`src/rtl/hazard_pkg.sv`:
```
// Shared encodings for the pipeline hazard controller: E-stage operand
// forwarding selects and the MDU occupancy FSM states.
package hazard_pkg;

    localparam logic [1:0] FWD_RF  = 2'b00;
    localparam logic [1:0] FWD_WB  = 2'b01;
    localparam logic [1:0] FWD_MEM = 2'b10;

    typedef enum logic {
        MDU_IDLE = 1'b0,
        MDU_BUSY = 1'b1
    } mdu_state_t;

    // M beats W; x0 never forwards since it always reads as zero
    function automatic logic [1:0] fwd_sel(input logic src_nz, input logic hit_m,
                                           input logic hit_w);
        if (!src_nz)    return FWD_RF;
        else if (hit_m) return FWD_MEM;
        else if (hit_w) return FWD_WB;
        else            return FWD_RF;
    endfunction

endpackage

```
`src/rtl/hazard_sat_cnt.sv`:
```
// Saturating event counter with synchronous clear; clear beats increment.
module hazard_sat_cnt #(
    parameter int CNT_W = 16
) (
    input  logic             clk,
    input  logic             rst,
    input  logic             clr,
    input  logic             inc,
    output logic [CNT_W-1:0] q
);

    always_ff @(posedge clk) begin
        if (rst || clr)
            q <= '0;
        else if (inc && (q != '1))
            q <= q + 1'b1;
    end

endmodule

```
`src/rtl/pipeline_hazard_ctrl.sv`:
```
// Hazard/forwarding controller for a 5-stage pipeline with a multi-cycle
// MUL/DIV unit held in E: forwarding, load-use stall, branch flush, MDU freeze.
module pipeline_hazard_ctrl
    import hazard_pkg::*;
#(
    parameter int REG_AW   = 5,
    parameter int MDU_MODE = 0,
    parameter int MDU_LAT  = 4,
    parameter int CNT_W    = 16
) (
    input  logic              clk,
    input  logic              rst,
    input  logic [REG_AW-1:0] rs1_d,
    input  logic [REG_AW-1:0] rs2_d,
    input  logic [REG_AW-1:0] rs1_e,
    input  logic [REG_AW-1:0] rs2_e,
    input  logic [REG_AW-1:0] rd_e,
    input  logic [REG_AW-1:0] rd_m,
    input  logic [REG_AW-1:0] rd_w,
    input  logic              load_e,
    input  logic              reg_write_m,
    input  logic              reg_write_w,
    input  logic              pc_src_e,
    input  logic              mdu_op_e,
    input  logic              mdu_done,
    input  logic              cnt_clr,
    output logic              stall_f,
    output logic              stall_d,
    output logic              stall_e,
    output logic              flush_d,
    output logic              flush_e,
    output logic              flush_m,
    output logic [1:0]        forward_ae,
    output logic [1:0]        forward_be,
    output logic              mdu_busy,
    output logic [CNT_W-1:0]  lw_cnt,
    output logic [CNT_W-1:0]  mdu_cnt,
    output logic [CNT_W-1:0]  flush_cnt
);

    localparam int MCW = $clog2(MDU_LAT);
    localparam logic [MCW-1:0] MCNT_LAST = MCW'(MDU_LAT - 1);

    mdu_state_t     state, state_n;
    logic [MCW-1:0] mcnt, mcnt_n;
    logic           finish, finish_i, stall_raw;
    logic           mdu_stall, lw_hit, lw_stall;

    assign finish   = (MDU_MODE == 0) ? (mcnt == MCNT_LAST) : mdu_done;
    assign finish_i = (MDU_MODE == 1) && mdu_done;

    always_ff @(posedge clk) begin
        if (rst) begin
            state <= MDU_IDLE;
            mcnt  <= '0;
        end else begin
            state <= state_n;
            mcnt  <= mcnt_n;
        end
    end

    always_comb begin
        state_n   = state;
        mcnt_n    = mcnt;
        stall_raw = 1'b0;
        case (state)
            MDU_IDLE: begin
                if (mdu_op_e && !finish_i) begin
                    state_n   = MDU_BUSY;
                    mcnt_n    = MCW'(1);
                    stall_raw = 1'b1;
                end
            end
            MDU_BUSY: begin
                mcnt_n = mcnt + 1'b1;
                // mdu_op_e on the finish cycle belongs to the op that is leaving E
                if (finish) state_n = MDU_IDLE;
                else        stall_raw = 1'b1;
            end
            default: state_n = MDU_IDLE;
        endcase
    end

    assign mdu_stall = !rst && stall_raw;
    assign mdu_busy  = !rst && (state == MDU_BUSY);

    assign lw_hit   = load_e && (rd_e != '0) && ((rs1_d == rd_e) || (rs2_d == rd_e));
    assign lw_stall = !rst && lw_hit && !mdu_stall;

    // A taken branch discards the stalled D instruction, so fetch must not hold
    assign stall_f = (lw_stall && !pc_src_e) || mdu_stall;
    assign stall_d = stall_f;
    assign stall_e = mdu_stall;
    assign flush_d = rst || pc_src_e;
    assign flush_e = rst || pc_src_e || lw_stall;
    assign flush_m = rst || mdu_stall;

    always_comb begin
        forward_ae = FWD_RF;
        forward_be = FWD_RF;
        if (!rst) begin
            forward_ae = fwd_sel(rs1_e != '0, reg_write_m && (rd_m == rs1_e),
                                 reg_write_w && (rd_w == rs1_e));
            forward_be = fwd_sel(rs2_e != '0, reg_write_m && (rd_m == rs2_e),
                                 reg_write_w && (rd_w == rs2_e));
        end
    end

    hazard_sat_cnt #(.CNT_W(CNT_W)) u_lw_cnt (
        .clk(clk), .rst(rst), .clr(cnt_clr), .inc(lw_stall && !pc_src_e), .q(lw_cnt)
    );

    hazard_sat_cnt #(.CNT_W(CNT_W)) u_mdu_cnt (
        .clk(clk), .rst(rst), .clr(cnt_clr), .inc(mdu_stall), .q(mdu_cnt)
    );

    hazard_sat_cnt #(.CNT_W(CNT_W)) u_flush_cnt (
        .clk(clk), .rst(rst), .clr(cnt_clr), .inc(!rst && pc_src_e), .q(flush_cnt)
    );

endmodule

```
`config.mk`:
```
export PLATFORM = ihp-sg13g2
export DESIGN_NAME = pipeline_hazard_ctrl
export DESIGN_NICKNAME = d
export VERILOG_FILES = /design/src/rtl/hazard_pkg.sv /design/src/rtl/hazard_sat_cnt.sv /design/src/rtl/pipeline_hazard_ctrl.sv
export SDC_FILE = /design/constraint.sdc
export NUM_CORES = 1
export LEC_CHECK = 0
export ABC_AREA = 1
export BUFFER_PORTS_ARGS = -buffer_cell sg13g2_buf_2
export CORE_MARGIN = 24
export CORE_UTILIZATION = 59
export DETAILED_ROUTE_END_ITERATION = 16
export PLACE_DENSITY = 0.89
export SYNTH_ARGS = -nofsm -noshare
export SYNTH_HDL_FRONTEND = slang
export SYNTH_SLANG_ARGS = --single-unit
```
`constraint.sdc`:
```
create_clock -name clk -period 4.95 [get_ports clk]
set_clock_uncertainty 0.1 [all_clocks]
set_input_delay 0.7425 -clock clk [delete_from_list [all_inputs] [get_ports clk]]
set_output_delay 0.7425 -clock clk [all_outputs]
set_load 0.05 [all_outputs]
```
# Word level (Yosys, flattened, before mapping)
# Index checks and enable logic that the tools add are counted.
# totals
ff_bits	51
latchBits	0
mem_bits_rw	0
rom_bits	0
output_inout_bits	59
word_cells	61
mem_count	0
# op_classes
addsub	4
multipliers	0
div_mod_pow	0
order_cmp	0
n_eq_ne	11
shift	0
muxes	13
n_bitwise	1
n_reduce_logical	27
# ops
cell	n
adder 16 x 1 -> 16 bit, second input constant	3
!= test 16 bit, second input constant	3
equality test 5 bit	6
logical AND 1 bit	15
nonzero test 5 bit	3
two-way mux 2 bit	7
logical OR 1 bit	6
two-way mux 1 bit	4
one-hot mux 2 bit (2 select lines)	1
logical NOT 1 bit	3
adder 2 x 1 -> 2 bit, second input constant	1
equality test 2 bit, second input constant	1
!= test 2 bit, second input constant	1
one-hot mux 1 bit (2 select lines)	1
inverter 1 bit	1

# Longest topological paths before layout
# Gate-level depths: netlist of run 1.
# depth
word_depth	8
depth_mapped	16

# Cells and area by module
# A second synthesis of run 1 with hierarchy kept.
# unflattened
hier_cells	455
area_unflattened_um2	6172.2
# by_module_without_submodules
module	n_inst	cells_per_inst	area_per_inst_um2
hazard_sat_cnt	3	113	1665.6
pipeline_hazard_ctrl	1	116	1175.4

# Least setup slack after synthesis of run 1
# OpenSTA, ideal clock, no wires.
# synth_timing
path_kind	input-to-output
start	input rst
end	output stall_f
arrival_ns	2.071
slack_ns	2.037
cell_stages	8
path_buffers	3
cell_sequence	buf_1 -> inv_1 -> nand2_1 -> nor3_1 -> nand3_1 -> buf_1 -> nand2b_1 -> buf_1
# synth_between
elab_chain_cells	6
# synth_lines
element	line	text
start, declared	pipeline_hazard_ctrl.sv:12	input logic rst,
logical NOT 1 bit (*)	pipeline_hazard_ctrl.sv:84, pipeline_hazard_ctrl.sv:88	
logical AND 1 bit	pipeline_hazard_ctrl.sv:84	assign mdu_stall = !rst && stall_raw;
logical NOT 1 bit	pipeline_hazard_ctrl.sv:88	assign lw_stall = !rst && lw_hit && !mdu_stall;
logical AND 1 bit	pipeline_hazard_ctrl.sv:88	
logical AND 1 bit	pipeline_hazard_ctrl.sv:91	assign stall_f = (lw_stall && !pc_src_e) || mdu_stall;
logical OR 1 bit (*)	pipeline_hazard_ctrl.sv:91	
end, declared	pipeline_hazard_ctrl.sv:27	output logic stall_f,
# Mark *: on every way between the ends. The rest lies on a longest branch, timed or not.

# Worst setup path in the final report of run 1
# layout_timing
start	input rd_e[4]
end	output stall_d
# layout_between
elab_chain_cells	7
# layout_lines
element	line	text
start, declared	pipeline_hazard_ctrl.sv:17	input logic [REG_AW-1:0] rd_e,
equality test 5 bit or nonzero test 5 bit (tied branches)	pipeline_hazard_ctrl.sv:87	assign lw_hit = load_e && (rd_e != '0) && ((rs1_d == rd_e) || (rs2_d == rd_e));
logical OR 1 bit or logical AND 1 bit (tied branches)	pipeline_hazard_ctrl.sv:87	
logical AND 1 bit (*)	pipeline_hazard_ctrl.sv:87	
logical AND 1 bit (*) (2 in a row)	pipeline_hazard_ctrl.sv:88	
logical AND 1 bit (*)	pipeline_hazard_ctrl.sv:91	
logical OR 1 bit (*)	pipeline_hazard_ctrl.sv:91	
end, declared	pipeline_hazard_ctrl.sv:28	output logic stall_d,
# Marked as above.

==> impl_metrics.py, run 1 <==
metrics = {
    "pwr": {
        "p_comb_share_pct": 11.5,
        "clkPwrFrac_pct": 19.4,
        "power.switching_fraction_pct": 18.8,
        "pwr-share-seq_pct": 69.1,
        "peakVddDrop_v": 0.00127,
        "p_sw_uw": 154,
        "power_density_nw_per_um2": 109,
        "p_leak_nw": 190,
        "p_int_uw": 668,
    },
    "floorplanning": {
        "dieArea_sq_um": 22600,
        "rows": 26,
        "taps": 0,
        "die_x_um": 150,
        "initial_core_util_pct": 61.6,
        "coreArea_sq_um": 10000,
        "pin_count": 103,
        "die_y_um": 150,
    },
    "place": {
        "dpl.hpwl_um": 11100,
        "post-place-ws_ns": 2.29,
        "place.port_buffers": 101,
        "place_congestion": 0.586,
    },
    "timing": {
        "finalHoldViolCount": 0,
        "period_minus_slack_ns": 2.69,
        "max_freq_mhz": 372,
        "maxSlewHeadroom_pct": 83.1,
        "finalSetupViolations": 0,
        "worstMarginPinSlew_ns": 0.423,
        "rsz0062_at_grt": "false",
        "period_share_pct": 54.4,
        "setup-tns-final_ns": 0,
        "drv_fanout": 0,
        "maxSlewViolCount": 0,
        "fin_ws_ns": 2.26,
    },
    "drt": {
        "metal4WireLength_um": 498,
        "route.layer.metal2.wl_um": 7300,
        "drt-total-wl_um": 13200,
        "drc": 0,
        "routed-wl-metal3_um": 5450,
        "wl_per_cell_um": 21.6,
        "via_per_inst": 5.35,
        "vias": 3281,
        "firstDrtPassIters": 4,
        "drt_iter0_markers": 210,
        "ant_nets": 0,
    },
    "grt": {
        "grt_pass1_vias": 3199,
        "antenna_found_initial": 0,
        "grt_use_total_pct": 8.11,
        "overflow": 0,
        "grt_first_pass_wirelength_um": 20600,
        "grt_max_degree": 9,
    },
    "clocking": {
        "clock_path_buffers": 2,
        "clockRootBuffer": "buf_4",
        "h-tree-depth": 3,
        "cts_tree": "done",
        "cts_buffers": 9,
        "holdBufCountCts": 0,
        "ctsResizeCount": 0,
        "clk_latency_ns": 0.23,
        "numClockSinks": 51,
        "cts.clk_slew.worst_paths_ns": 0.05,
        "cts_setup_buffers": 0,
    },
    "worst_setup_path": {
        "arrival_ns": 1.85,
        "critPathKind": "in2out",
        "cp.required_ns": 4.11,
        "ff2ff_path_depth": 12,
        "endpoint": "stall_d",
        "path_max_fanout": 7,
        "crit_path_end_kind": "output port",
        "cp-startpoint": "rd_e[4]",
        "reg2reg_from": "u_flush_cnt.q[1]$_SDFFE_PP0P_",
        "regToRegSetupSlack_ns": 2.57,
        "r2r-end": "u_flush_cnt.q[5]$_SDFFE_PP0P_",
        "critPathLaunchType": "input port",
    },
    "yosys": {
        "synthCells": 447,
        "synth_compound_area_share_pct": 7.48,
        "yosys.area_share.xor_xnor_pct": 11.1,
        "synthSimpleGateAreaFrac_pct": 32.8,
        "synth-seq-cells": 51,
        "syn_avg_cell_area_sq_um": 13.8,
        "yosys_warnings": 1,
        "ys_types": 31,
        "yosys-mux-area-fraction_pct": 0,
        "syn-cell-area_sq_um": 6160,
        "yosysSeqAreaShare_pct": 40.6,
        "synth_comb_area_leader": "simple AND/OR/NAND/NOR gates",
    },
    "finish": {
        "layout_commonest_cell": "buf_2",
        "synthToLayoutAreaGrowth_pct": 22.4,
        "final_core_util_pct": 75.4,
        "drive_gt1_share_pct": 23.8,
        "final_cell_mix": "101 x buf_2, 65 x nand2_1, 52 x nor2_1",
        "diodes": 0,
        "num-nets-final": 654,
    },
    "min_path": {
        "hp-class": "reg2reg",
    },
    "flow_run": {
        "drv_cap": 0,
    },
    "outcome": {
        "status": "complete, no violations",
    },
}
==> critical path: stages <==
cell and delay, ns:
buf_2 0.06, inv_1 0.06, a221oi_1 0.18, nand4_1 0.12, o21ai_1 0.08, nand3_1 0.28
nand2b_1 0.14, buf_2 0.18
==> Yosys cell counts <==
library cell	instances	area, sq um
inv_2	2	14.5
nor4_1	6	65.3
a21oi_1	27	245
inv_8	2	36.3
tiehi	1	7.26
nor2_2	19	207
a221oi_1	1	14.5
inv_1	45	245
nand3_1	47	426
xnor2_1	39	566
o21ai_1	12	109
buf_1	9	65.3
a21oi_2	1	14.5
nand2b_1	10	90.7
a22oi_1	6	65.1
nand2_1	65	472
nor3_2	6	98.0
nor2b_1	4	36.3
and2_1	1	9.07
and3_1	1	12.7
nand4_1	9	98.0
nor2_1	52	377
nor3_1	7	63.5
buf_8	2	47.2
buf_2	4	36.3
buf_4	3	43.5
nor2b_2	1	12.7
xor2_1	8	116
a21o_1	1	12.7
dfrbpq_1	51	2500
nand2_2	5	54.4
==> flip-flops by register name (all words and copies together), names as in the netlist <==
name	cells
u_mdu_cnt.q	16
state	1
u_lw_cnt.q	16
u_flush_cnt.q	16
mcnt	2
==> power groups by stage <==
| stage | sequential (mW) | combinational, mW | clock, mW |
|---|---|---|---|
| after floorplan | 0.584 | 0.0524 | 0 |
| after global placement | 0.576 | 0.0900 | 0 |
| after detailed placement | 0.576 | 0.0931 | 0 |
| after CTS | 0.568 | 0.0934 | 0.165 |
| after global routing | 0.568 | 0.103 | 0.180 |
| final | 0.568 | 0.0943 | 0.160 |
==> worst min-delay path by stage <==
stage	startpoint	slack, ns	to	cells after the start
finish	u_lw_cnt.q[4]$_SDFFE_PP0P_	0.21	u_lw_cnt.q[4]$_SDFFE_PP0P_	2
global route	u_lw_cnt.q[4]$_SDFFE_PP0P_	0.23	u_lw_cnt.q[4]$_SDFFE_PP0P_	2
CTS	u_lw_cnt.q[4]$_SDFFE_PP0P_	0.20	u_lw_cnt.q[4]$_SDFFE_PP0P_	2
detailed placement	u_lw_cnt.q[4]$_SDFFE_PP0P_	0.19	u_lw_cnt.q[4]$_SDFFE_PP0P_	2
global placement	u_lw_cnt.q[4]$_SDFFE_PP0P_	0.19	u_lw_cnt.q[4]$_SDFFE_PP0P_	2
floorplan	mcnt[0]$_SDFFE_PP0P_	0.19	mcnt[0]$_SDFFE_PP0P_	2
==> metrics by stage <==
step           std cells  hold WS (ns)  power [mW]  cell area, sq um
2_1_floorplan        497         0.192       0.636              6520
3_3_place_gp         599         0.188       0.666              7380
3_5_place_dp         599         0.189       0.669              7380
4_1_cts              613         0.205       0.826              7540
5_1_grt              613         0.235       0.852              7540
6_report             613         0.206       0.822              7540
==> layout make-up <==
type                            instances  area [sq um]
Multi-Input combinational cell        328          3170
Sequential cell                        51          2500
Fill cell                             469          2460
Timing Repair Buffer                  120          1050
Tie cell                               51           370
Inverter                               49           296
Clock buffer                            9           131
Clock inverter                          5          27.2
==> logic make-up after synthesis <==
kind of cell           after synthesis
AND/OR/NAND/NOR                    233
buffers and inverters               67
flip-flops                          51
AO/OA/AOI/OAI                       48
XOR/XNOR                            47
other                                1
==> per-layer routing <==
metal / part of all wire, % / track usage, % / vias to the layer above
Metal1: - / - / 1759
Metal2: 55 / 22.5 / 1410
Metal3: 41 / 11.3 / 112
Metal4: 3.8 / 0 / 0
Metal5: 0 / 0 / -
Power figures use the tool's default switching activity.
==> run 2, diff against run 1 <==
Settings changed: CORE_UTILIZATION 59 to 49, PLACE_DENSITY 0.89 to 0.78.
Clock period 4.95 ns to 2.17 ns, I/O delays scaled along.
==> run 2 against run 1 <==
  * Worst hold slack got worse by 0.018 ns
  * First-iteration DRC count down 0.48%
  * Non-clock buffer count grew 24
  * Final cell count grew 3.9%
  * Sequential power is 130% higher
==> impl_metrics.py, run 2 (synthesis gave the netlist of run 1 again) <==
metrics = {
    "min_path": {
        "hp-class": "in2reg",
    },
    "drt": {
        "dr.max_layer_used": "Metal5",
        "wl_per_cell_um": 21.5,
        "via_per_inst": 5.32,
        "drt_iter0_markers": 209,
        "route.layer.metal2.wl_um": 7660,
        "ant_nets": 0,
        "vias": 3392,
        "routed-wl-metal3_um": 5810,
        "drt-total-wl_um": 13700,
        "drc": 0,
        "firstDrtPassIters": 4,
        "metal4WireLength_um": 246,
    },
    "grt": {
        "overflow": 0,
        "antenna_found_initial": 0,
        "grt_max_degree": 9,
        "grt_first_pass_wirelength_um": 21100,
        "grt_use_total_pct": 7.10,
        "grt_pass1_vias": 3299,
    },
    "floorplanning": {
        "dieArea_sq_um": 25600,
        "die_y_um": 160,
        "coreArea_sq_um": 12300,
        "pin_count": 103,
        "rows": 29,
        "taps": 0,
        "initial_core_util_pct": 50.2,
        "die_x_um": 160,
    },
    "clocking": {
        "clockRootBuffer": "buf_4",
        "clk_latency_ns": 0.24,
        "holdBufCountCts": 0,
        "cts_tree": "done",
        "cts_buffers": 9,
        "clock_path_buffers": 2,
        "h-tree-depth": 3,
        "numClockSinks": 51,
        "cts.clk_slew.worst_paths_ns": 0.05,
    },
    "worst_setup_path": {
        "worstPathCellList": "nand2_2 -> nor3_2 -> nand4_1 -> nor3_2 -> nand4_1 -> nor3_2 -> nand3_1 -> nand2_2 -> inv_8 -> buf_1 -> nor2_2 -> nor2_1",
        "path_max_fanout": 7,
        "crit_slowest_cell": "dfrbpq_1",
        "cp.required_ns": 2.20,
        "crit_path_end_kind": "register",
        "arrival_ns": 2.04,
        "cpPeakStageDelay_ns": 0.24,
        "crit_family": "simple AND/OR/NAND/NOR gates",
        "critPathKind": "reg2reg",
        "worst-path-buf-inv": 2,
        "critPathLaunchType": "register",
        "crit_top_cell": "nor3_2",
    },
    "pwr": {
        "p_leak_nw": 309,
        "power_density_nw_per_um2": 243,
        "power_mw": 1.88,
        "peakVddDrop_v": 0.00243,
    },
    "place": {
        "dpl.hpwl_um": 11300,
        "place_congestion": 0.577,
        "placed_cell_area_sq_um": 7420,
        "place.port_buffers": 101,
    },
    "finish": {
        "layout_commonest_cell": "buf_2",
        "drive_gt1_share_pct": 23.7,
        "synthToLayoutAreaGrowth_pct": 25.5,
        "top_regs": "u_flush_cnt.q (16), u_lw_cnt.q (16), u_mdu_cnt.q (16)",
        "num-nets-final": 678,
        "fillerInstances": 693,
        "multi_input_area_sq_um": 3170,
        "diodes": 0,
        "final_cell_mix": "103 x buf_2, 65 x nand2_1, 51 x tiehi",
        "final_core_util_pct": 63.0,
        "register_area_sq_um": 2500,
        "final_cell_area_sq_um": 7730,
    },
    "timing": {
        "maxSlewViolCount": 0,
        "maxSlewHeadroom_pct": 86.6,
        "max_freq_mhz": 497,
        "period_share_pct": 92.7,
        "drv_fanout": 0,
        "finalHoldViolCount": 0,
        "period_minus_slack_ns": 2.01,
        "worstMarginPinSlew_ns": 0.337,
        "finalSetupViolations": 0,
    },
    "outcome": {
        "status": "complete, no violations",
    },
    "flow_run": {
        "drv_cap": 0,
    },
}
[run 2: cell types whose count changed in the layout (fill, tap and decap cells not counted), sizes merged]
cell,previous run,this run
buf,129,153
[run 2: area by class of cell]
type	instances	area share [%]
multi-input cells	328	41.1
inverters	49	3.83
tie cells	51	4.79
flip-flops and latches	51	32.3
clock inverters	5	0.352
clock buffers	9	1.69
repair buffers	144	15.9
[run 2: timing repair]
item	4_1_cts	5_1_grt
resized for setup	0	5
setup endpoints to repair	0	28
setup buffers	0	19
[run 2: path summary, 6_finish.rpt]
path	end	slack (ns)	from	cells past startpoint
setup reg to reg	u_flush_cnt.q[6]$_SDFFE_PP0P_	0.16	u_flush_cnt.q[1]$_SDFFE_PP0P_	12
setup / recovery	u_flush_cnt.q[6]$_SDFFE_PP0P_	0.16	u_flush_cnt.q[1]$_SDFFE_PP0P_	12
hold / removal	state$_SDFF_PP0_	0.19	rst	2
hold reg to reg	u_lw_cnt.q[4]$_SDFFE_PP0P_	0.21	u_lw_cnt.q[4]$_SDFFE_PP0P_	2
[run 2: routing by layer]
| layer | up-vias | track usage, % |
|---|---|---|
| Metal5 | - | 0 |
| Metal3 | 75 | 10.8 |
| Metal2 | 1502 | 18.5 |
| Metal4 | 2 | 0 |
| Metal1 | 1813 | - |
[run 2: through the flow]
step           std cells  setup TNS, ns  hold slack, ns  setup slack (ns)
2_1_floorplan        497              0           0.192            0.0909
3_3_place_gp         604              0           0.190             0.232
3_5_place_dp         604              0           0.194             0.109
4_1_cts              618              0           0.180             0.108
5_1_grt              637        -0.0169           0.167           -0.0124
6_report             637              0           0.187             0.159
[run 2: power by group]
part           switching (mW)  internal, mW  total [mW]
combinational           0.136        0.0778       0.214
sequential             0.0113          1.28        1.30
clock                   0.210         0.160       0.370
total                   0.357          1.52        1.88
==> run 3, diff against run 2 <==
Settings changed: CORE_UTILIZATION 49 to 54, CTS_CLUSTER_SIZE set to 8, PLACE_DENSITY 0.78 to 0.82, SLEW_MARGIN set to 15.
Clock period 2.17 ns to 1.9 ns, I/O delays scaled along.
==> run 3 against run 2 <==
  * Via count up 2.0%
  * Sequential power up 14%
  * Clock-buffer cell count is 1 higher
  * Non-clock buffer count up 26
  * Combinational power increased by 20%
  * Die area decreased by 6.5%
  * Global-route usage up 0.61 points
  * Critical path depth is the same
  * Flip-flop and latch count unchanged
  * Maximum frequency grew 13%
  * Worst hold slack got worse by 0.045 ns
  * Critical endpoint is now u_mdu_cnt.q[8]$_SDFFE_PP0P_
  * Clock power rose by 17%
==> impl_metrics.py, run 3 (synthesis gave the netlist of run 1 again) <==
metrics = {
    "timing": {
        "drv_fanout": 0,
        "finalHoldViolCount": 0,
        "maxSlewHeadroom_pct": 90.3,
        "period_share_pct": 93.5,
        "maxSlewViolCount": 0,
        "setup-tns-final_ns": 0,
        "finalSetupViolations": 0,
        "worstMarginPinSlew_ns": 0.243,
        "rsz0062_at_grt": "true",
        "period_minus_slack_ns": 1.78,
        "max_freq_mhz": 563,
    },
    "clocking": {
        "clock_path_buffers": 2,
        "clockRootBuffer": "buf_4",
        "clk_latency_ns": 0.24,
        "holdBufCountCts": 0,
        "h-tree-depth": 3,
        "cts_tree": "done",
        "cts.clk_slew.worst_paths_ns": 0.05,
        "numClockSinks": 51,
        "cts_buffers": 9,
    },
    "place": {
        "dpl.hpwl_um": 11100,
        "placed_cell_area_sq_um": 7530,
        "place.port_buffers": 101,
        "place_congestion": 0.581,
    },
    "grt": {
        "grt_max_degree": 9,
        "grt_use_total_pct": 7.71,
        "grt_first_pass_wirelength_um": 21300,
        "antenna_found_initial": 0,
        "grt_pass1_vias": 3320,
        "overflow": 0,
    },
    "min_path": {
        "hp-class": "in2reg",
    },
    "worst_setup_path": {
        "critPathKind": "reg2reg",
        "cpPeakStageDelay_ns": 0.22,
        "crit_slowest_cell": "dfrbpq_2",
        "cp.required_ns": 1.91,
        "crit_path_end_kind": "register",
        "worstPathCellList": "nand2_2 -> nor3_2 -> nand4_1 -> nor3_2 -> nand4_1 -> nor3_2 -> nand3_1 -> buf_2 -> buf_8 -> nand3_1 -> nand2_1 -> nor2_1",
        "path_max_fanout": 8,
        "crit_top_cell": "nor3_2",
        "critPathLaunchType": "register",
        "arrival_ns": 1.79,
    },
    "drt": {
        "drc": 0,
        "ant_nets": 0,
        "firstDrtPassIters": 4,
        "drt-total-wl_um": 14000,
        "route.layer.metal2.wl_um": 7750,
        "via_per_inst": 5.21,
        "vias": 3460,
        "routed-wl-metal3_um": 5770,
        "dr.max_layer_used": "Metal5",
        "drt_iter0_markers": 253,
        "wl_per_cell_um": 21.1,
        "metal4WireLength_um": 515,
    },
    "floorplanning": {
        "rows": 27,
        "initial_core_util_pct": 56.6,
        "pin_count": 103,
        "taps": 0,
        "coreArea_sq_um": 10900,
        "die_y_um": 155,
        "dieArea_sq_um": 24000,
        "die_x_um": 155,
    },
    "finish": {
        "drive_gt1_share_pct": 25.9,
        "synthToLayoutAreaGrowth_pct": 29.8,
        "diodes": 0,
        "final_cell_mix": "107 x buf_2, 62 x nand2_1, 62 x buf_1",
        "num-nets-final": 704,
        "final_cell_area_sq_um": 7990,
        "top_regs": "u_flush_cnt.q (16), u_lw_cnt.q (16), u_mdu_cnt.q (16)",
        "layout_commonest_cell": "buf_2",
    },
    "pwr": {
        "p_leak_nw": 215,
        "peakVddDrop_v": 0.00501,
        "power_density_nw_per_um2": 271,
    },
    "flow_run": {
        "drv_cap": 0,
    },
    "outcome": {
        "status": "complete, no violations",
    },
}
==> run 3: area by class of cell <==
| cell class | instances | area [sq um] |
|---|---|---|
| clock buffer | 10 | 138 |
| clock inverter | 5 | 27.2 |
| fill | 550 | 2880 |
| inverter | 49 | 296 |
| multi-input combinational | 328 | 3200 |
| sequential | 51 | 2520 |
| tie | 51 | 370 |
| timing repair buffer | 170 | 1450 |
==> run 3: worst max-delay path, delay by kind of cell, from the launching register on <==
family	cells	cell delay, ns
simple gates	10	1.11
buf+inv	2	0.23
flops	1	0.22
==> run 3: metal layers <==
metal	global-route usage (%)	up-vias
Metal5	0	-
Metal4	0	2
Metal3	11.3	84
Metal2	20.6	1514
Metal1	-	1860
==> run 3: per-stage QoR <==
stage	utilization [%]	power, mW	std cells	hold slack (ns)	setup slack (ns)
2_1_floorplan	-	1.66	497	0.192	0.000346
3_3_place_gp	69.3	1.74	616	0.190	0.101
3_5_place_dp	69.3	1.75	616	0.197	0.0353
4_1_cts	70.8	2.17	631	0.139	0.00988
5_1_grt	73.5	2.25	664	0.132	-0.0660
6_report	73.5	2.17	664	0.143	0.124
==> run 3: final timing paths <==
path                               start  slack [ns]  cells after the start                          end
min reg2reg   u_lw_cnt.q[5]$_SDFFE_PP0P_        0.21                      2   u_lw_cnt.q[5]$_SDFFE_PP0P_
min                                  rst        0.14                      2             state$_SDFF_PP0_
max reg2reg  u_mdu_cnt.q[0]$_SDFFE_PP0P_        0.12                     12  u_mdu_cnt.q[8]$_SDFFE_PP0P_
max          u_mdu_cnt.q[0]$_SDFFE_PP0P_        0.12                     12  u_mdu_cnt.q[8]$_SDFFE_PP0P_
==> run 3: repair_timing <==
item	4_1_cts	5_1_grt
setup endpoints to repair	0	33
setup buffers	0	34
gates resized for setup	0	16
endpoints found under the hold margin	0	0
==> run 3: power by group <==
group / internal, mW / switching, mW / total (mW)
combinational: 0.0947 / 0.161 / 0.256
clock: 0.189 / 0.243 / 0.432
sequential: 1.47 / 0.0123 / 1.48
